This design was run with modified .lib files in place of the original ASAP7 PDK's. Gate delays, capacitances and power were changed (see the excerpt below), so these are not the results of the original ASAP7. The PDK's .lef, .gds and wire RC files are unchanged.

===== src/rtl/irst_scan_ctrl.sv =====
// rtl/irst_scan_ctrl.sv - post-run register-file scan controller with MISR signature
module irst_scan_ctrl #(
    parameter int          NUM_REGS = 8,
    parameter logic [31:0] POLY     = 32'h04C11DB7,
    parameter logic [31:0] SEED     = 32'hFFFFFFFF,
    parameter int          TIMEOUT  = 16
) (
    input  logic        clk,
    input  logic        rst,
    input  logic        start,
    output logic        halt_req,
    input  logic        halt_ack,
    output logic [2:0]  rf_rd_addr,
    input  logic [15:0] rf_rd_data,
    output logic [15:0] irst_reg_data,
    output logic        irst_valid,
    output logic [2:0]  irst_addr,
    output logic [31:0] signature,
    output logic        busy,
    output logic        irst_done,
    output logic        timeout_err
);

    localparam logic [1:0] S_IDLE = 2'd0;
    localparam logic [1:0] S_HALT = 2'd1;
    localparam logic [1:0] S_SCAN = 2'd2;
    localparam logic [1:0] S_DONE = 2'd3;

    localparam logic [2:0] LAST_IDX = 3'(NUM_REGS - 1);
    localparam logic [7:0] LAST_CNT = 8'(TIMEOUT - 1);

    logic [1:0]  state_q, state_d;
    logic [7:0]  cnt_q, cnt_d;
    logic [2:0]  idx_q, idx_d;
    logic        halt_req_q, halt_req_d;
    logic        busy_q, busy_d;
    logic        irst_done_q, irst_done_d;
    logic        timeout_err_q, timeout_err_d;
    logic        irst_valid_q, irst_valid_d;
    logic [15:0] irst_reg_data_q, irst_reg_data_d;
    logic [2:0]  irst_addr_q, irst_addr_d;
    logic [31:0] signature_q, signature_d;
    logic [31:0] misr_next;

    assign misr_next = {signature_q[30:0], 1'b0}
                     ^ (signature_q[31] ? POLY : 32'h0)
                     ^ {16'h0, rf_rd_data};

    always_comb begin
        state_d         = state_q;
        cnt_d           = cnt_q;
        idx_d           = idx_q;
        halt_req_d      = halt_req_q;
        busy_d          = busy_q;
        irst_done_d     = irst_done_q;
        timeout_err_d   = timeout_err_q;
        irst_valid_d    = 1'b0;
        irst_reg_data_d = irst_reg_data_q;
        irst_addr_d     = irst_addr_q;
        signature_d     = signature_q;
        case (state_q)
            S_IDLE, S_DONE: begin
                // DONE re-arms exactly like IDLE so back-to-back scans need no reset
                if (start) begin
                    state_d       = S_HALT;
                    halt_req_d    = 1'b1;
                    busy_d        = 1'b1;
                    signature_d   = SEED;
                    irst_done_d   = 1'b0;
                    timeout_err_d = 1'b0;
                    cnt_d         = 8'd0;
                end
            end
            S_HALT: begin
                if (halt_ack) begin
                    state_d = S_SCAN;
                    idx_d   = 3'd0;
                end else if (cnt_q == LAST_CNT) begin
                    state_d       = S_DONE;
                    timeout_err_d = 1'b1;
                    halt_req_d    = 1'b0;
                    busy_d        = 1'b0;
                end else begin
                    cnt_d = cnt_q + 8'd1;
                end
            end
            S_SCAN: begin
                irst_reg_data_d = rf_rd_data;
                irst_addr_d     = idx_q;
                irst_valid_d    = 1'b1;
                signature_d     = misr_next;
                if (idx_q == LAST_IDX) begin
                    state_d     = S_DONE;
                    halt_req_d  = 1'b0;
                    busy_d      = 1'b0;
                    irst_done_d = 1'b1;
                end else begin
                    idx_d = idx_q + 3'd1;
                end
            end
            default: state_d = S_IDLE;
        endcase
    end

    always_ff @(posedge clk) begin
        if (rst) begin
            state_q         <= S_IDLE;
            cnt_q           <= 8'd0;
            idx_q           <= 3'd0;
            halt_req_q      <= 1'b0;
            busy_q          <= 1'b0;
            irst_done_q     <= 1'b0;
            timeout_err_q   <= 1'b0;
            irst_valid_q    <= 1'b0;
            irst_reg_data_q <= 16'h0;
            irst_addr_q     <= 3'd0;
            signature_q     <= 32'h0;
        end else begin
            state_q         <= state_d;
            cnt_q           <= cnt_d;
            idx_q           <= idx_d;
            halt_req_q      <= halt_req_d;
            busy_q          <= busy_d;
            irst_done_q     <= irst_done_d;
            timeout_err_q   <= timeout_err_d;
            irst_valid_q    <= irst_valid_d;
            irst_reg_data_q <= irst_reg_data_d;
            irst_addr_q     <= irst_addr_d;
            signature_q     <= signature_d;
        end
    end

    assign rf_rd_addr    = (state_q == S_SCAN) ? idx_q : 3'd0;
    assign halt_req      = halt_req_q;
    assign busy          = busy_q;
    assign irst_done     = irst_done_q;
    assign timeout_err   = timeout_err_q;
    assign irst_valid    = irst_valid_q;
    assign irst_reg_data = irst_reg_data_q;
    assign irst_addr     = irst_addr_q;
    assign signature     = signature_q;

endmodule


===== config.mk =====
export PLATFORM = asap7
export DESIGN_NAME = irst_scan_ctrl
export DESIGN_NICKNAME = d
export VERILOG_FILES = /design/src/rtl/irst_scan_ctrl.sv
export SDC_FILE = /design/constraint.sdc
export NUM_CORES = 1
export LEC_CHECK = 0
export ABC_AREA = 0
export BUFFER_PORTS_ARGS = -buffer_cell BUFx2_ASAP7_75t_R
export CAP_MARGIN = 20
export CORE_MARGIN = 0.75
export CORE_UTILIZATION = 50
export CORNER = WC
export DETAILED_ROUTE_END_ITERATION = 8
export PLACE_DENSITY = 0.85
export SETUP_SLACK_MARGIN = 30.0
export SLEW_MARGIN = 20
export SYNTH_ARGS = -nofsm -noshare
export SYNTH_HDL_FRONTEND = slang
export SYNTH_SLANG_ARGS = --single-unit
export WC_NLDM_LIB_FILES = /design/modified/asap7sc7p5t_AO_RVT_SS_nldm_211120.lib /design/modified/asap7sc7p5t_INVBUF_RVT_SS_nldm_220122.lib /design/modified/asap7sc7p5t_OA_RVT_SS_nldm_211120.lib /design/modified/asap7sc7p5t_SIMPLE_RVT_SS_nldm_211120.lib /design/modified/asap7sc7p5t_SEQ_RVT_SS_nldm_220123.lib

===== constraint.sdc =====
# times in ps, capacitances in fF
create_clock -name clk -period 880 [get_ports clk]
set_clock_uncertainty 10 [all_clocks]
set_input_delay 176 -clock clk [delete_from_list [all_inputs] [get_ports clk]]
set_output_delay 176 -clock clk [all_outputs]
set_load 2 [all_outputs]

===== asap7_excerpts/config.mk =====
# From asap7/config.mk (excerpt)
# The design's config.mk overrides what is set with ?=.
export DONT_USE_CELLS          = *x1p*_ASAP7* *xp*_ASAP7*
export DONT_USE_CELLS          += SDF* ICG*
export MIN_ROUTING_LAYER       ?= M2
export MIN_CLK_ROUTING_LAYER   ?= M4
export MAX_ROUTING_LAYER       ?= M7

===== asap7_excerpts/tech.lef =====
# From asap7/lef/asap7_tech_1x_201209.lef (excerpt)
LAYER M1
  TYPE ROUTING ;
  DIRECTION VERTICAL ;
  PITCH 0.036 ;
  WIDTH 0.018 ;
END M1
LAYER M2
  TYPE ROUTING ;
  DIRECTION HORIZONTAL ;
  WIDTH 0.018 ;
  PITCH 0.045 0.036 ;
END M2
LAYER M3
  TYPE ROUTING ;
  DIRECTION VERTICAL ;
  PITCH 0.036 ;
  WIDTH 0.018 ;
END M3
LAYER M4
  TYPE ROUTING ;
  DIRECTION HORIZONTAL ;
  PITCH 0.048 ;
  WIDTH 0.024 ;
END M4
LAYER M5
  TYPE ROUTING ;
  DIRECTION VERTICAL ;
  PITCH 0.048 ;
  WIDTH 0.024 ;
END M5
LAYER M6
  TYPE ROUTING ;
  DIRECTION HORIZONTAL ;
  PITCH 0.064 ;
  WIDTH 0.032 ;
END M6
LAYER M7
  TYPE ROUTING ;
  DIRECTION VERTICAL ;
  PITCH 0.064 ;
  WIDTH 0.032 ;
  TYPE ROUTING ;
  DIRECTION VERTICAL ;
END M7
# From asap7/lef/asap7sc7p5t_28_R_1x_220121a.lef (excerpt)
SITE asap7sc7p5t
  CLASS CORE ;
  SIZE 0.054 BY 0.270 ;
END asap7sc7p5t

===== asap7_excerpts/setRC.tcl =====
# From asap7/setRC.tcl (excerpt)
# kohm/um and fF/um, for estimates until the routed wires are extracted.
set_layer_rc -layer M2 -resistance 4.62311E-02 -capacitance 1.84542E-01
set_layer_rc -layer M3 -resistance 3.63251E-02 -capacitance 1.53955E-01
set_layer_rc -layer M4 -resistance 2.03083E-02 -capacitance 1.89434E-01
set_layer_rc -layer M5 -resistance 1.93005E-02 -capacitance 1.71593E-01
set_layer_rc -layer M6 -resistance 1.18619E-02 -capacitance 1.76146E-01
set_layer_rc -layer M7 -resistance 1.25311E-02 -capacitance 1.47030E-01
set_wire_rc -signal -resistance 3.23151E-02 -capacitance 1.73323E-01
set_wire_rc -clock -resistance 5.13971E-02 -capacitance 1.44549E-01

===== asap7_excerpts/modified/cells.lib =====
/* modified .lib (not the original values) */
/* An excerpt, not the whole library; the values are the modified ones that the flow read. Cells:
   for some kinds of gate, the type with the most total area after synthesis of the first run. Some
   cells of the worst setup path after layout of the first run are included. Some of that path's
   arcs have their delay table, with only the index points near the path's slews and loads. Further
   tables are examples, with their first few index points only. All files have the units and
   conditions of the first. Everything else is left out. */
/* /design/modified/asap7sc7p5t_AO_RVT_SS_nldm_211120.lib (modified) */
library (asap7sc7p5t_AO_RVT_SS_nldm_211120) {
  delay_model : table_lookup;
  capacitive_load_unit (1,ff);
  leakage_power_unit : "1pW";
  time_unit : "1ps";
  voltage_unit : "1V";
  nom_voltage : 0.63;
  lu_table_template (delay_template_7x7_x1) {
    variable_1 : input_net_transition;
    variable_2 : total_output_net_capacitance;
  }
  cell (AO21x1_ASAP7_75t_R) {
    area : 0.08748;
    leakage_power () {
      value : 1228.59;
    }
    pin (Y) {
      direction : output;
      function : "(A1 * A2) + (B)";
      timing () {
        related_pin : "A1";
        timing_sense : positive_unate;
        timing_type : combinational;
        cell_rise (delay_template_7x7_x1) {
          index_1 ("5, 10, 20");
          index_2 ("0.72, 1.44, 2.88");
          values ( \
            "27.7194, 33.6178, 44.4852", \
            "29.1378, 35.0398, 45.9056", \
            "31.8814, 37.7448, 48.6142" \
          );
        }
      }
    }
    pin (A1) {
      direction : input;
      capacitance : 0.401315;
      rise_capacitance : 0.401315;
      fall_capacitance : 0.395507;
    }
    pin (A2) {
      direction : input;
      capacitance : 0.412037;
      rise_capacitance : 0.411851;
      fall_capacitance : 0.412037;
    }
    pin (B) {
      direction : input;
      capacitance : 0.41273;
      rise_capacitance : 0.409766;
      fall_capacitance : 0.41273;
    }
  }
}
/* /design/modified/asap7sc7p5t_INVBUF_RVT_SS_nldm_220122.lib (modified) */
library (asap7sc7p5t_INVBUF_RVT_SS_nldm_211120) {
  lu_table_template (delay_template_7x7_x1) {
    variable_1 : input_net_transition;
    variable_2 : total_output_net_capacitance;
  }
  power_lut_template (power_template_7x7_x1) {
    variable_1 : input_transition_time;
    variable_2 : total_output_net_capacitance;
  }
  cell (BUFx2_ASAP7_75t_R) {
    area : 0.0729;
    leakage_power () {
      value : 1471;
    }
    pin (Y) {
      direction : output;
      function : "A";
      timing () {
        related_pin : "A";
        timing_sense : positive_unate;
        timing_type : combinational;
        cell_fall (delay_template_7x7_x1) {
          index_1 ("40, 80, 160");
          index_2 ("1.44, 2.88, 5.76");
          values ( \
            "42.3886, 47.3242, 55.6652", \
            "54.1513, 59.4141, 68.076", \
            "69.5304, 75.3573, 84.4733" \
          );
        }
      }
      internal_power () {
        related_pin : "A";
        rise_power (power_template_7x7_x1) {
          index_1 ("5, 10");
          index_2 ("1.44, 2.88");
          values ( \
            "0.142411, 0.148898", \
            "0.140443, 0.146712" \
          );
        }
      }
    }
    pin (A) {
      direction : input;
      capacitance : 0.47611;
      rise_capacitance : 0.47611;
      fall_capacitance : 0.475992;
    }
  }
  cell (INVx1_ASAP7_75t_R) {
    area : 0.04374;
    leakage_power () {
      value : 678.872;
    }
    pin (Y) {
      direction : output;
      function : "!A";
    }
    pin (A) {
      direction : input;
      capacitance : 0.671369;
      rise_capacitance : 0.671369;
      fall_capacitance : 0.67061;
    }
  }
  cell (INVx5_ASAP7_75t_R) {
    area : 0.10206;
    pin (Y) {
      direction : output;
      function : "!A";
      timing () {
        related_pin : "A";
        timing_sense : negative_unate;
        timing_type : combinational;
        cell_fall (delay_template_7x7_x1) {
          index_1 ("160, 320");
          index_2 ("11.52, 23.04, 46.08");
          values ( \
            "57.7211, 81.5711, 115.398", \
            "78.5305, 112.265, 159.461" \
          );
        }
      }
    }
    pin (A) {
      direction : input;
      capacitance : 3.12944;
      rise_capacitance : 3.12944;
      fall_capacitance : 3.12613;
    }
  }
}
/* /design/modified/asap7sc7p5t_OA_RVT_SS_nldm_211120.lib (modified) */
library (asap7sc7p5t_OA_RVT_SS_nldm_211120) {
  lu_table_template (delay_template_7x7_x1) {
    variable_1 : input_net_transition;
    variable_2 : total_output_net_capacitance;
  }
  cell (OA211x2_ASAP7_75t_R) {
    area : 0.11664;
    leakage_power () {
      value : 1144.81;
    }
    pin (Y) {
      direction : output;
      function : "(A1 * B * C) + (A2 * B * C)";
      timing () {
        related_pin : "A1";
        timing_sense : positive_unate;
        timing_type : combinational;
        cell_rise (delay_template_7x7_x1) {
          index_1 ("5, 10");
          index_2 ("1.44, 2.88");
          values ( \
            "32.1588, 37.7046", \
            "33.3382, 38.8704" \
          );
        }
      }
    }
    pin (A1) {
      direction : input;
      capacitance : 0.380115;
      rise_capacitance : 0.378045;
      fall_capacitance : 0.380115;
    }
    pin (A2) {
      direction : input;
      capacitance : 0.404379;
      rise_capacitance : 0.404379;
      fall_capacitance : 0.404001;
    }
    pin (B) {
      direction : input;
      capacitance : 0.306551;
      rise_capacitance : 0.306551;
      fall_capacitance : 0.302345;
    }
    pin (C) {
      direction : input;
      capacitance : 0.315131;
      rise_capacitance : 0.315131;
      fall_capacitance : 0.309346;
    }
  }
}
/* /design/modified/asap7sc7p5t_SIMPLE_RVT_SS_nldm_211120.lib (modified) */
library (asap7sc7p5t_SIMPLE_RVT_SS_nldm_211120) {
  lu_table_template (delay_template_7x7_x1) {
    variable_1 : input_net_transition;
    variable_2 : total_output_net_capacitance;
  }
  power_lut_template (power_template_7x7_x1) {
    variable_1 : input_transition_time;
    variable_2 : total_output_net_capacitance;
  }
  cell (AND2x2_ASAP7_75t_R) {
    area : 0.08748;
    leakage_power () {
      value : 1490.58;
    }
    pin (Y) {
      direction : output;
      function : "(A * B)";
      timing () {
        related_pin : "A";
        timing_sense : positive_unate;
        timing_type : combinational;
        cell_rise (delay_template_7x7_x1) {
          index_1 ("5, 10");
          index_2 ("1.44, 2.88");
          values ( \
            "32.298, 38.7741", \
            "33.9256, 40.3985" \
          );
        }
      }
    }
    pin (A) {
      direction : input;
      capacitance : 0.375897;
      rise_capacitance : 0.375897;
      fall_capacitance : 0.367209;
    }
    pin (B) {
      direction : input;
      capacitance : 0.411926;
      rise_capacitance : 0.411506;
      fall_capacitance : 0.411926;
    }
  }
  cell (MAJx2_ASAP7_75t_R) {
    area : 0.13122;
    leakage_power () {
      value : 2340.87;
    }
    pin (Y) {
      direction : output;
      function : "(A * B) + (A * C) + (B * C)";
      timing () {
        related_pin : "A";
        timing_sense : positive_unate;
        timing_type : combinational;
        cell_rise (delay_template_7x7_x1) {
          index_1 ("5, 10");
          index_2 ("1.44, 2.88");
          values ( \
            "45.3453, 53.7673", \
            "47.5266, 55.9252" \
          );
        }
      }
    }
    pin (A) {
      direction : input;
      capacitance : 0.544762;
      rise_capacitance : 0.544482;
      fall_capacitance : 0.544762;
    }
    pin (B) {
      direction : input;
      capacitance : 1.02531;
      rise_capacitance : 1.01707;
      fall_capacitance : 1.02531;
    }
    pin (C) {
      direction : input;
      capacitance : 0.864969;
      rise_capacitance : 0.864969;
      fall_capacitance : 0.863296;
    }
  }
  cell (NAND2x1_ASAP7_75t_R) {
    area : 0.08748;
    leakage_power () {
      value : 622.139;
    }
    pin (Y) {
      direction : output;
      function : "(!A) + (!B)";
      timing () {
        related_pin : "B";
        timing_sense : negative_unate;
        timing_type : combinational;
        cell_rise (delay_template_7x7_x1) {
          index_1 ("80, 160");
          index_2 ("1.44, 2.88, 5.76");
          values ( \
            "46.3884, 62.0981, 85.8855", \
            "62.6293, 84.4093, 117.037" \
          );
        }
      }
    }
    pin (A) {
      direction : input;
      capacitance : 0.952646;
      rise_capacitance : 0.952646;
      fall_capacitance : 0.919193;
    }
    pin (B) {
      direction : input;
      capacitance : 0.952177;
      rise_capacitance : 0.952083;
      fall_capacitance : 0.952177;
    }
  }
  cell (NOR2x1_ASAP7_75t_R) {
    area : 0.08748;
    leakage_power () {
      value : 662.74;
    }
    pin (Y) {
      direction : output;
      function : "(!A * !B)";
      timing () {
        related_pin : "B";
        timing_sense : negative_unate;
        timing_type : combinational;
        cell_fall (delay_template_7x7_x1) {
          index_1 ("80, 160");
          index_2 ("0.72, 1.44, 2.88");
          values ( \
            "31.5201, 39.7994, 52.4035", \
            "43.4357, 54.7288, 72.4904" \
          );
        }
      }
    }
    pin (A) {
      direction : input;
      capacitance : 0.723958;
      rise_capacitance : 0.703081;
      fall_capacitance : 0.723958;
    }
    pin (B) {
      direction : input;
      capacitance : 0.735854;
      rise_capacitance : 0.735854;
      fall_capacitance : 0.734527;
    }
  }
  cell (OR3x1_ASAP7_75t_R) {
    area : 0.08748;
    leakage_power () {
      value : 600.87;
    }
    pin (Y) {
      direction : output;
      function : "(A) + (B) + (C)";
      timing () {
        related_pin : "A";
        timing_sense : positive_unate;
        timing_type : combinational;
        cell_rise (delay_template_7x7_x1) {
          index_1 ("5, 10");
          index_2 ("0.72, 1.44, 2.88");
          values ( \
            "26.7586, 33.5375, 46.5273", \
            "29.1844, 35.9967, 49.0477" \
          );
        }
      }
      internal_power () {
        related_pin : "C";
        rise_power (power_template_7x7_x1) {
          index_1 ("5, 10");
          index_2 ("0.72, 1.44, 2.88");
          values ( \
            "0.0653608, 0.0677052, 0.0695543", \
            "0.0640544, 0.0663995, 0.0683731" \
          );
        }
      }
    }
    pin (A) {
      direction : input;
      capacitance : 0.488769;
      rise_capacitance : 0.488769;
      fall_capacitance : 0.488111;
    }
    pin (B) {
      direction : input;
      capacitance : 0.454704;
      rise_capacitance : 0.448835;
      fall_capacitance : 0.454704;
    }
    pin (C) {
      direction : input;
      capacitance : 0.455167;
      rise_capacitance : 0.447216;
      fall_capacitance : 0.455167;
    }
  }
  cell (XNOR2x2_ASAP7_75t_R) {
    area : 0.16038;
    leakage_power () {
      value : 3279.96;
    }
    pin (Y) {
      direction : output;
      function : "(A * B) + (!A * !B)";
      timing () {
        related_pin : "A";
        timing_sense : positive_unate;
        timing_type : combinational;
        when : "B";
        cell_rise (delay_template_7x7_x1) {
          index_1 ("5, 10, 20");
          index_2 ("1.44, 2.88, 5.76");
          values ( \
            "45.1163, 53.4425, 67.8287", \
            "46.9886, 55.3178, 69.7054", \
            "50.6789, 58.9928, 73.3849" \
          );
        }
      }
    }
    pin (A) {
      direction : input;
      capacitance : 0.80295;
      rise_capacitance : 0.802226;
      fall_capacitance : 0.80295;
    }
    pin (B) {
      direction : input;
      capacitance : 0.764324;
      rise_capacitance : 0.764324;
      fall_capacitance : 0.688547;
    }
  }
}
/* /design/modified/asap7sc7p5t_SEQ_RVT_SS_nldm_220123.lib (modified) */
library (asap7sc7p5t_SEQ_RVT_SS_nldm_220123) {
  lu_table_template (delay_template_7x7) {
    variable_1 : input_net_transition;
    variable_2 : total_output_net_capacitance;
  }
  power_lut_template (passive_power_template_7x1) {
    variable_1 : input_transition_time;
  }
  cell (DFFHQNx1_ASAP7_75t_R) {
    area : 0.2916;
    leakage_power () {
      value : 2361.18;
    }
    pin (QN) {
      direction : output;
      function : "IQN";
    }
    pin (CLK) {
      direction : input;
      capacitance : 0.348378;
      rise_capacitance : 0.348322;
      fall_capacitance : 0.348378;
      internal_power () {
        when : "(!D * !QN)";
        fall_power (passive_power_template_7x1) {
          index_1 ("5, 10");
          values ( \
            "0.315911, 0.314439" \
          );
        }
      }
    }
    pin (D) {
      direction : input;
      capacitance : 0.409286;
      rise_capacitance : 0.409286;
      fall_capacitance : 0.404552;
    }
    ff (IQN,IQNN) {
      clocked_on : "CLK";
      next_state : "!D";
    }
  }
  cell (DFFHQNx2_ASAP7_75t_R) {
    area : 0.30618;
    pin (QN) {
      direction : output;
      function : "IQN";
      timing () {
        related_pin : "CLK";
        timing_sense : non_unate;
        timing_type : rising_edge;
        cell_rise (delay_template_7x7) {
          index_1 ("40, 80, 160");
          index_2 ("11.52, 23.04, 46.08, 92.16");
          values ( \
            "106.497, 137.104, 195.283, 310.431", \
            "114.638, 145.24, 203.418, 318.571", \
            "126.181, 156.792, 214.954, 330.103" \
          );
        }
      }
    }
    pin (CLK) {
      direction : input;
      capacitance : 0.349573;
      rise_capacitance : 0.349573;
      fall_capacitance : 0.348347;
    }
    pin (D) {
      direction : input;
      capacitance : 0.409562;
      rise_capacitance : 0.409562;
      fall_capacitance : 0.404869;
    }
    ff (IQN,IQNN) {
      clocked_on : "CLK";
      next_state : "!D";
    }
  }
}

# results with the modified .lib
* After elaboration in Yosys (flattened, before gate mapping)
Cells that the tools add are included.
Operators by class: shift operators 0, $mul 0, add/sub/neg operators 2, bitwise gates (word level) 2, equality and inequality tests 13, magnitude comparators 0, muxes and demuxes 28, divide/modulo/power cells 0, reduce and logical (&&, ||, !) cells 12
Operators by type and width (number):
- one-hot mux 32 bit (2 select lines) | 1
- two-way mux 32 bit | 1
- bitwise XOR 32 x 16 -> 32 bit | 1
- bitwise XOR 32 x 27 -> 32 bit | 1
- two-way mux 27 bit | 1
- two-way mux 8 bit | 3
- one-hot mux 8 bit (2 select lines) | 1
- inequality test 2 bit, second input constant | 7
- AND reduction 4 bit | 3
- two-way mux 1 bit | 9
- two-way mux 3 bit | 3
- AND reduction 3 bit | 3
- adder 8 x 1 -> 8 bit, second input constant | 1
- equality test 8 x 4 -> 1 bit, second input constant | 1
- two-way mux 2 bit | 4
- one-hot mux 2 bit (3 select lines) | 1
- one-hot mux 3 bit (2 select lines) | 1
- nonzero test 2 bit | 3
- equality test 2 bit, second input constant | 2
- one-hot mux 1 bit (2 select lines) | 2
- adder 3 x 1 -> 3 bit, second input constant | 1
- equality test 3 bit, second input constant | 1
- inequality test 3 bit, second input constant | 1
- one-hot mux 1 bit (3 select lines) | 1
- other kinds (4) | 4
Word-level totals: input bits 20, output and inout bits 59, latch bits 0, memories kept 0, flip-flop bits (word level) 68, ROM bits 0, word-level logic and storage cells 67, RAM bits 0

* Longest topological paths before layout
Gate-level depths: netlist of the first run.
word-level depth 4, depth in mapped cells 7, mapped depth without buffers 4

* Least setup slack after synthesis of the first run
Ideal clock, no wire load.
path type input-to-reg, start in rst, end reg cnt_q[7], stages on the path 5, data arrival time 440.0 ps, library setup time 22.6 ps, path slack 407.4 ps, cells stage by stage BUFx2 > INVx1 > AND4x1 > AND5x1 > AO211x2
RTL lines:
- from (decl) | line 9 | input logic rst,
- to (signal assigned) | line 120 | cnt_q <= cnt_d;
- to (decl) | line 33 | logic [7:0] cnt_q, cnt_d;

* Worst setup path after layout of the first run
start reg state_q[1], end out rf_rd_addr[1]
On the way: cells in the longest elaborated chain, start to end 2
Ends and longest elaborated chain:
- from (decl) | line 32 | logic [1:0] state_q, state_d;
- from (signal assigned) | line 119 | state_q <= state_d;
- equality test 2 bit | line 133 | assign rf_rd_addr = (state_q == S_SCAN) ? idx_q : 3'd0;
- two-way mux 3 bit | line 133
- to (decl) | line 13 | output logic [2:0] rf_rd_addr,
No other way between the ends.

* Use of the excerpt's cells after synthesis of the first run
Cells by type:
- DFFHQNx1 | number 68, area of all instances 19.829 µm²
- OR3x1 | number 41, area of all instances 3.587 µm²
- BUFx2 | number 48, area of all instances 3.499 µm²
- INVx1 | number 78, area of all instances 3.412 µm²
- OA211x2 | number 26, area of all instances 3.033 µm²
- AO21x1 | number 30, area of all instances 2.624 µm²
- XNOR2x2 | number 15, area of all instances 2.406 µm²
- AND2x2 | number 19, area of all instances 1.662 µm²
- NOR2x1 | number 9, area of all instances 0.787 µm²
- NAND2x1 | number 3, area of all instances 0.262 µm²
- MAJx2 | number 1, area of all instances 0.131 µm²
- INVx5 | number 1, area of all instances 0.102 µm²
- other types (25) | number 93, area of all instances 12.203 µm²
- all cells | number 432, area of all instances 53.538 µm²

* Slew, load and delay along the final worst setup path of the first run
With extracted wires. A load is pins plus wire; the timer also models wire resistance, so a delay can differ from the table's value at that load.
Start of the path: path type reg-to-output, clock arrival at the launching flip-flop 96.4 ps
Arcs:
- DFFHQNx2 | timing arc CLK to QN, edges rise to rise, input wire delay 0.0 ps, input slew 46.4 ps, fanout 47, output load 32.07 fF, arc delay 159.0 ps
- INVx5 | timing arc A to Y, edges rise to fall, input wire delay 6.2 ps, input slew 201.1 ps, fanout 25, output load 14.06 fF, arc delay 67.9 ps
- NAND2x1 | timing arc B to Y, edges fall to rise, input wire delay 2.3 ps, input slew 82.8 ps, fanout 8, output load 4.82 fF, arc delay 79.0 ps
- NOR2x1 | timing arc B to Y, edges rise to fall, input wire delay 0.3 ps, input slew 127.3 ps, fanout 2, output load 1.03 fF, arc delay 42.8 ps
- BUFx2 | timing arc A to Y, edges fall to fall, input wire delay 0.1 ps, input slew 43.0 ps, fanout 1, output load 2.12 fF, arc delay 45.5 ps
End of the path: data arrival time 499.7 ps, data required time 694.0 ps, path slack 194.3 ps

# results with the modified .lib
==> metrics.cfg, run 1 <==
[status]
status=complete, no violations

[logic_synthesis]
ys_ff_latch=68
synth_warnings=1
yosys.cell_types.count=37
synth.avg_cell_area_um2=0.124
synth-main-ff-cell=DFFHQNx1
syn_area_um2=53.5
ys_async_sr_fraction=0
synthesis.nets=452
synthCells=432
ys_seq_area_frac=0.370

[critical_path]
critPathMaxFanout=47
arrival_ps=500
critical_path_required_ps=694
crit_path_start_kind=flop
crit_path_end_kind=output port
worstSetupPathType=flop to output port

[timing]
setup-violations-final=0
period_share=0.779
holdWs_ps=63.3
clock.fmax_mhz=1460
worst_pin_slew_ps=201
rsz0062_at_grt=false
setup_tns_ps=0
hold_viol=0
timing.final.ws_setup_ps=194
final_max_slew_viol_count=0
min_period_ps=686
relSlewSlack=0.372

[clock_network]
clock_path_buffers=2
cts.sinks=68
cts_tree=built
cts-root-buf=BUFx2
numCtsBuffers=9
cts_max_level=3
holdBufCountCts=0
cts_setup_buffers=0
cts.clk_slew.worst_paths_ps=46
cts_resized=0
clk_latency_ps=99

[floorplanning]
dieArea_um2=140
die_w_um=11.8
die_y_um=11.8
coreArea_um2=106
start_util=0.506
row_count=38
ios=79

[grt]
grt_pass1_vias=3551
overflow=0
grt_pass1_wl_um=1640
grt_util_all_layers=0.0903
grt_max_degree=48

[place]
placed_area_um2=57.6
io_buffers=78
dp_slack_ps=311
place.gp.congestion=0.530
place_hpwl_um=704

[routing]
via_per_inst=7.02
drt_pass1_iterations=4
wl_per_cell_um=1.85
postRouteAntennaNets=0
wl_um=1030
dr_total_vias=3884
dr.first_iter.drc_count=117
drc=0

[finish]
fin_nets=493
final_area_um2=58.8
n_antenna_cell=0
drive_above_1_share=0.405
syn2layout_area_growth_pct=9.91
fill_cells=540

[min_path]
hold_path_class=flop to flop

[pwr]
vdd_ir_drop_max_v=0.00120
power_leakage_nw=511
power.density_nw_per_um2=2910

[flow_run]
maxCapViolCount=0

-- cell usage in the layout, fill, tap and decap left out, drive strengths merged, types with 2 or more instances in the layout --
cell type / synthesis / layout
AND2: 19 / 19
AND3: 13 / 13
AND4: 7 / 7
AO21: 30 / 30
AO211: 3 / 3
AO221: 14 / 14
AOI21: 2 / 2
AOI211: 3 / 3
BUF: 51 / 90
DFFHQN: 68 / 68
INV: 80 / 86
NAND2: 3 / 3
NOR2: 9 / 9
NOR3: 2 / 2
OA21: 14 / 14
OA211: 26 / 26
OAI21: 3 / 3
OR3: 42 / 42
OR4: 2 / 2
OR5: 2 / 2
XNOR2: 15 / 15
XOR2: 15 / 15
-- sequential cells by signal, indices dropped and copies added, names as in the netlist --
register,flops
signature,32
idx_q,3
state_q,2
timeout_err,1
irst_addr,3
irst_valid,1
busy,1
irst_done,1
cnt_q,8
irst_reg_data,16
-- routing by layer --
layer,up-vias,routed length (um),track usage
M7,-,0,0
M6,0,0,0
M5,0,28,0.0217
M4,44,108,0.0300
M3,288,496,0.181
M2,2048,393,0.208
M1,1504,-,-
-- metrics by stage --
step,utilization,instances,total power (W)
floorplan,-,432,0.000131
global placement,0.544,536,0.000141
detailed placement,0.544,536,0.000142
CTS,0.553,551,0.000170
global route,0.556,553,0.000178
finish,0.556,553,0.000171
-- synth_stat cells, types with 3 or more instances --
cell type,number,area (um^2)
INVx1,78,3.41
OA21x2,14,1.43
AOI211x1,3,0.525
AO21x1,30,2.62
AO221x1,14,2.04
BUFx2,48,3.50
AND2x2,19,1.66
NOR2x1,9,0.787
OA211x2,26,3.03
OAI21x1,3,0.350
NAND2x1,3,0.262
AND3x1,13,1.14
DFFHQNx1,68,19.8
XOR2x2,15,2.41
XNOR2x2,15,2.41
AO211x2,3,0.700
AND4x1,7,0.714
OR3x1,41,3.59
-- power breakdown --
| group | total [W] | switching, W | internal (W) |
|---|---|---|---|
| logic | 0.0000712 | 0.0000311 | 0.0000398 |
| registers | 0.0000703 | 0.00000926 | 0.0000609 |
| clock network | 0.0000298 | 0.0000205 | 0.00000928 |
-- layout make-up --
class / instances / area, um^2 / area share
Clock buffer: 9 / 0.656 / 0.0111
Tap cell: 76 / 2.22 / 0.0377
Inverter: 80 / 3.60 / 0.0612
Clock inverter: 6 / 0.262 / 0.00446
Sequential cell: 68 / 19.8 / 0.337
Multi-Input combinational cell: 233 / 26.1 / 0.444
Timing Repair Buffer: 81 / 6.12 / 0.104
-- path summary, 6_finish.rpt --
check | startpoint | cells after the start | slack [ps] | to
setup / recovery | state_q[1] | 4 | 194 | rf_rd_addr[1]
hold / removal | irst_addr[0] | 1 | 63 | irst_addr[0]
setup reg to reg | state_q[1] | 4 | 337 | cnt_q[7]
hold reg to reg | irst_addr[0] | 1 | 63 | irst_addr[0]
-- kinds of logic after synthesis --
family / after synthesis / synth area share
DFF: 68 / 0.370
xor gates and xnor gates: 30 / 0.0899
AOI/OAI and AO/OA: 100 / 0.221
buffers and inverters: 131 / 0.141
and+or+nand+nor: 102 / 0.175
adders and majority gates: 1 / 0.00245
-- worst max-delay path, cell delays in order, from the launching register on --
cell	delay, ps
DFFHQNx2	159
INVx5	68
NAND2x1	79
NOR2x1	43
BUFx2	46
Power figures use the tool's default switching activity.
==> run 2: changes to the inputs <==
--- a/config.mk
+++ b/config.mk
@@ -5,7 +5,7 @@
 export SDC_FILE = /design/constraint.sdc
 export NUM_CORES = 1
 export LEC_CHECK = 0
-export ABC_AREA = 0
+export ABC_AREA = 1
 export BUFFER_PORTS_ARGS = -buffer_cell BUFx2_ASAP7_75t_R
 export CAP_MARGIN = 20
 export CORE_MARGIN = 0.75
==> constraint.sdc (replaced) <==
# times in ps, capacitances in fF
create_clock -name clk -period 700 [get_ports clk]
set_clock_uncertainty 10 [all_clocks]
set_input_delay 140 -clock clk [delete_from_list [all_inputs] [get_ports clk]]
set_output_delay 140 -clock clk [all_outputs]
set_load 2 [all_outputs]
# results with the modified .lib
==> run 2 against run 1 <==
Sequential power is 69% higher. Clock power is 53% higher. Utilization is 2.1 points higher. Setup slack lost 56 ps. Wire length fell by 9.9%. Critical endpoint is now rf_rd_addr[2].
==> metrics.cfg, run 2 <==
[clock_network]
clock_path_buffers=2  ; unchanged
clk_latency_ps=98  ; was 99 ps
holdBufCountCts=0  ; unchanged
cts.sinks=68  ; unchanged
cts_resized=0  ; unchanged
cts_setup_buffers=0  ; unchanged
cts-root-buf=BUFx2  ; unchanged
cts_tree=built  ; unchanged
numCtsBuffers=9  ; unchanged
cts.clk_slew.worst_paths_ps=50  ; was 46 ps
cts_max_level=3  ; unchanged

[timing]
rsz0062_at_grt=false  ; unchanged
clock.fmax_mhz=1780
period_share=0.803
final_max_slew_viol_count=0  ; unchanged
worst_pin_slew_ps=226  ; was 201 ps
hold_viol=0  ; unchanged
setup-violations-final=0  ; unchanged
relSlewSlack=0.293  ; was 0.372
min_period_ps=562
setup_tns_ps=0  ; unchanged
timing.final.ws_setup_ps=138  ; was 194 ps

[floorplanning]
row_count=38  ; unchanged
coreArea_um2=106  ; unchanged
start_util=0.506  ; about the same
dieArea_um2=140  ; about the same
die_w_um=11.9  ; was 11.8 um
ios=79  ; unchanged
die_y_um=11.9  ; was 11.8 um

[routing]
wl_m2_um=360  ; was 393 um
drt_pass1_iterations=2  ; was 4
route.m3.wl_um=446  ; was 496 um
drc=0  ; unchanged
m4WireLength_um=85  ; was 108 um
dr.first_iter.drc_count=78  ; was 117
wl_per_cell_um=1.55  ; was 1.85 um
dr_total_vias=3662  ; was 3,884
postRouteAntennaNets=0  ; unchanged
via_per_inst=6.15  ; was 7.02
wl_um=924  ; was 1030 um

[critical_path]
critPathMaxFanout=26  ; was 47
crit_slowest_cell=DFFHQNx1  ; was DFFHQNx2
crit_chain=INVx3 -> NOR2x2 -> INVx3 -> NOR2x2 -> BUFx2  ; was INVx5 -> NAND2x1 -> NOR2x1 -> BUFx2
critical_path_required_ps=550  ; was 694 ps
worstSetupPathType=flop to output port  ; unchanged
crit_path_end_kind=output port  ; unchanged
arrival_ps=412  ; was 500 ps
critPathMaxStageDelay_ps=95  ; was 159 ps
crit_path_start_kind=flop  ; unchanged

[logic_synthesis]
synthesis.nets=467  ; was 452
syn_area_um2=53.6  ; was 53.5 um^2
ys_top_cells_by_count=INVx1 (93), DFFHQNx1 (68), OA21x2 (50), OAI21x1 (45), NOR2x1 (41)  ; was INVx1 (78), DFFHQNx1 (68), BUFx2 (48), OR3x1 (41), AO21x1 (30)
synth_area_leader_cell=DFFHQNx1  ; unchanged
yosys.area.top_type_share=0.370  ; about the same
yosys-top-cells-area=DFFHQNx1 (37%), OAI21x1 (9.8%), OA21x2 (9.5%), INVx1 (7.6%), NOR2x1 (6.7%)  ; was DFFHQNx1 (37%), OR3x1 (6.7%), BUFx2 (6.5%), INVx1 (6.4%), OA211x2 (5.7%)
synthCells=447  ; was 432
yosys.cell_types.count=25  ; was 37
synth-main-ff-cell=DFFHQNx1  ; unchanged
synth.avg_cell_area_um2=0.120  ; was 0.124 um^2
ys_ff_latch=68  ; unchanged
synth_warnings=1  ; unchanged
synth_most_common_cell=INVx1  ; unchanged
ys_seq_area_frac=0.370  ; about the same
ys_async_sr_fraction=0  ; unchanged

[grt]
grt_pass1_vias=3517  ; was 3,551
grt_pass1_wl_um=1510  ; was 1640 um
overflow=0  ; unchanged
grt_util_all_layers=0.0825  ; was 0.0903
grt_max_degree=60  ; was 48

[status]
status=complete, no violations  ; unchanged

[place]
io_buffers=78  ; unchanged
place_hpwl_um=684  ; was 704 um
dp_slack_ps=192  ; was 311 ps
place.gp.congestion=0.526  ; was 0.530

[pwr]
clockPowerShare=0.123  ; was 0.174
p_sw_w=0.000155  ; was 0.0000609 W
vdd_ir_drop_max_v=0.00221  ; was 0.00120 V
power_frac_seq=0.321  ; was 0.410
power_leakage_nw=521  ; was 511 nW
power.density_nw_per_um2=6090  ; was 2910 nW/um^2
pwr-share-comb=0.556  ; was 0.416
p_int_w=0.000216  ; was 0.000110 W
netSwitchingFraction=0.417  ; was 0.355

[finish]
syn2layout_area_growth_pct=14.0  ; was 9.91%
drive_above_1_share=0.362  ; was 0.405
fin_nets=534  ; was 493
final_cell_mix=INVx1 (94), BUFx2 (88), DFFHQNx1 (68), OA21x2 (50), OAI21x1 (45)  ; was BUFx2 (87), INVx1 (82), DFFHQNx1 (67), OR3x1 (41), AO21x1 (30)
n_antenna_cell=0  ; unchanged
final_common_cell=INVx1  ; was BUFx2
largest_register_ff_count=32  ; unchanged

[min_path]
hold_path_class=input port to flop  ; was flop to flop

[flow_run]
maxCapViolCount=0  ; unchanged

run 2: logic make-up after synthesis:
kind of cell | Yosys count | synth area share
flops | 68 | 0.370
simple gates | 87 | 0.160
buf+inv | 128 | 0.130
xor+xnor | 19 | 0.0572
compound gates | 145 | 0.283
run 2: power by group through the flow:
stage | Combinational [W] | Sequential, W | Clock, W
floorplan | 0.000178 | 0.000117 | 0
global placement | 0.000205 | 0.000122 | 0
detailed placement | 0.000208 | 0.000122 | 0
CTS | 0.000208 | 0.000119 | 0.0000462
global route | 0.000219 | 0.000121 | 0.0000492
finish | 0.000207 | 0.000119 | 0.0000457
run 2: area by class of cell:
type / count / area [um^2]
sequential: 68 / 19.8
timing repair buffer: 82 / 6.36
multi-input combinational: 251 / 26.8
clock inverter: 4 / 0.219
clock buffer: 12 / 1.02
fill: 570 / 44.8
inverter: 102 / 4.65
tap: 76 / 2.22
run 2: final timing paths:
path	to	startpoint	cells after the start	slack, ps
worst max-delay path	rf_rd_addr[2]	state_q[0]	5	138
worst min-delay path	irst_reg_data[6]	rf_rd_data[6]	2	64
worst max register to register	signature[5]	state_q[0]	7	190
worst min register to register	timeout_err	timeout_err	3	71
run 2: worst max-delay path, delay by kind of cell (launching register included):
| family | cells | cell delay (ps) |
|---|---|---|
| buffers and inverters | 3 | 145 |
| DFF | 1 | 95 |
| and+or+nand+nor | 2 | 72 |
run 2: through the flow:
stage	hold WS (ps)	utilization	std cells	power, W	cell area (um^2)
finish	64.0	0.577	595	0.000372	61.1
global route	54.4	0.577	595	0.000390	61.1
CTS	62.6	0.572	593	0.000374	60.6
detailed placement	71.6	0.561	577	0.000330	59.3
global placement	70.1	0.561	577	0.000326	59.3
floorplan	71.7	-	447	0.000295	53.6
run 2: routing by layer:
| layer | global-route usage | up-vias | share of wire |
|---|---|---|---|
| M4 | 0.0305 | 48 | 0.092 |
| M2 | 0.179 | 1933 | 0.39 |
| M7 | 0 | - | 0 |
| M5 | 0.0253 | 0 | 0.034 |
| M1 | - | 1510 | - |
| M6 | 0 | 0 | 0 |
| M3 | 0.168 | 171 | 0.48 |
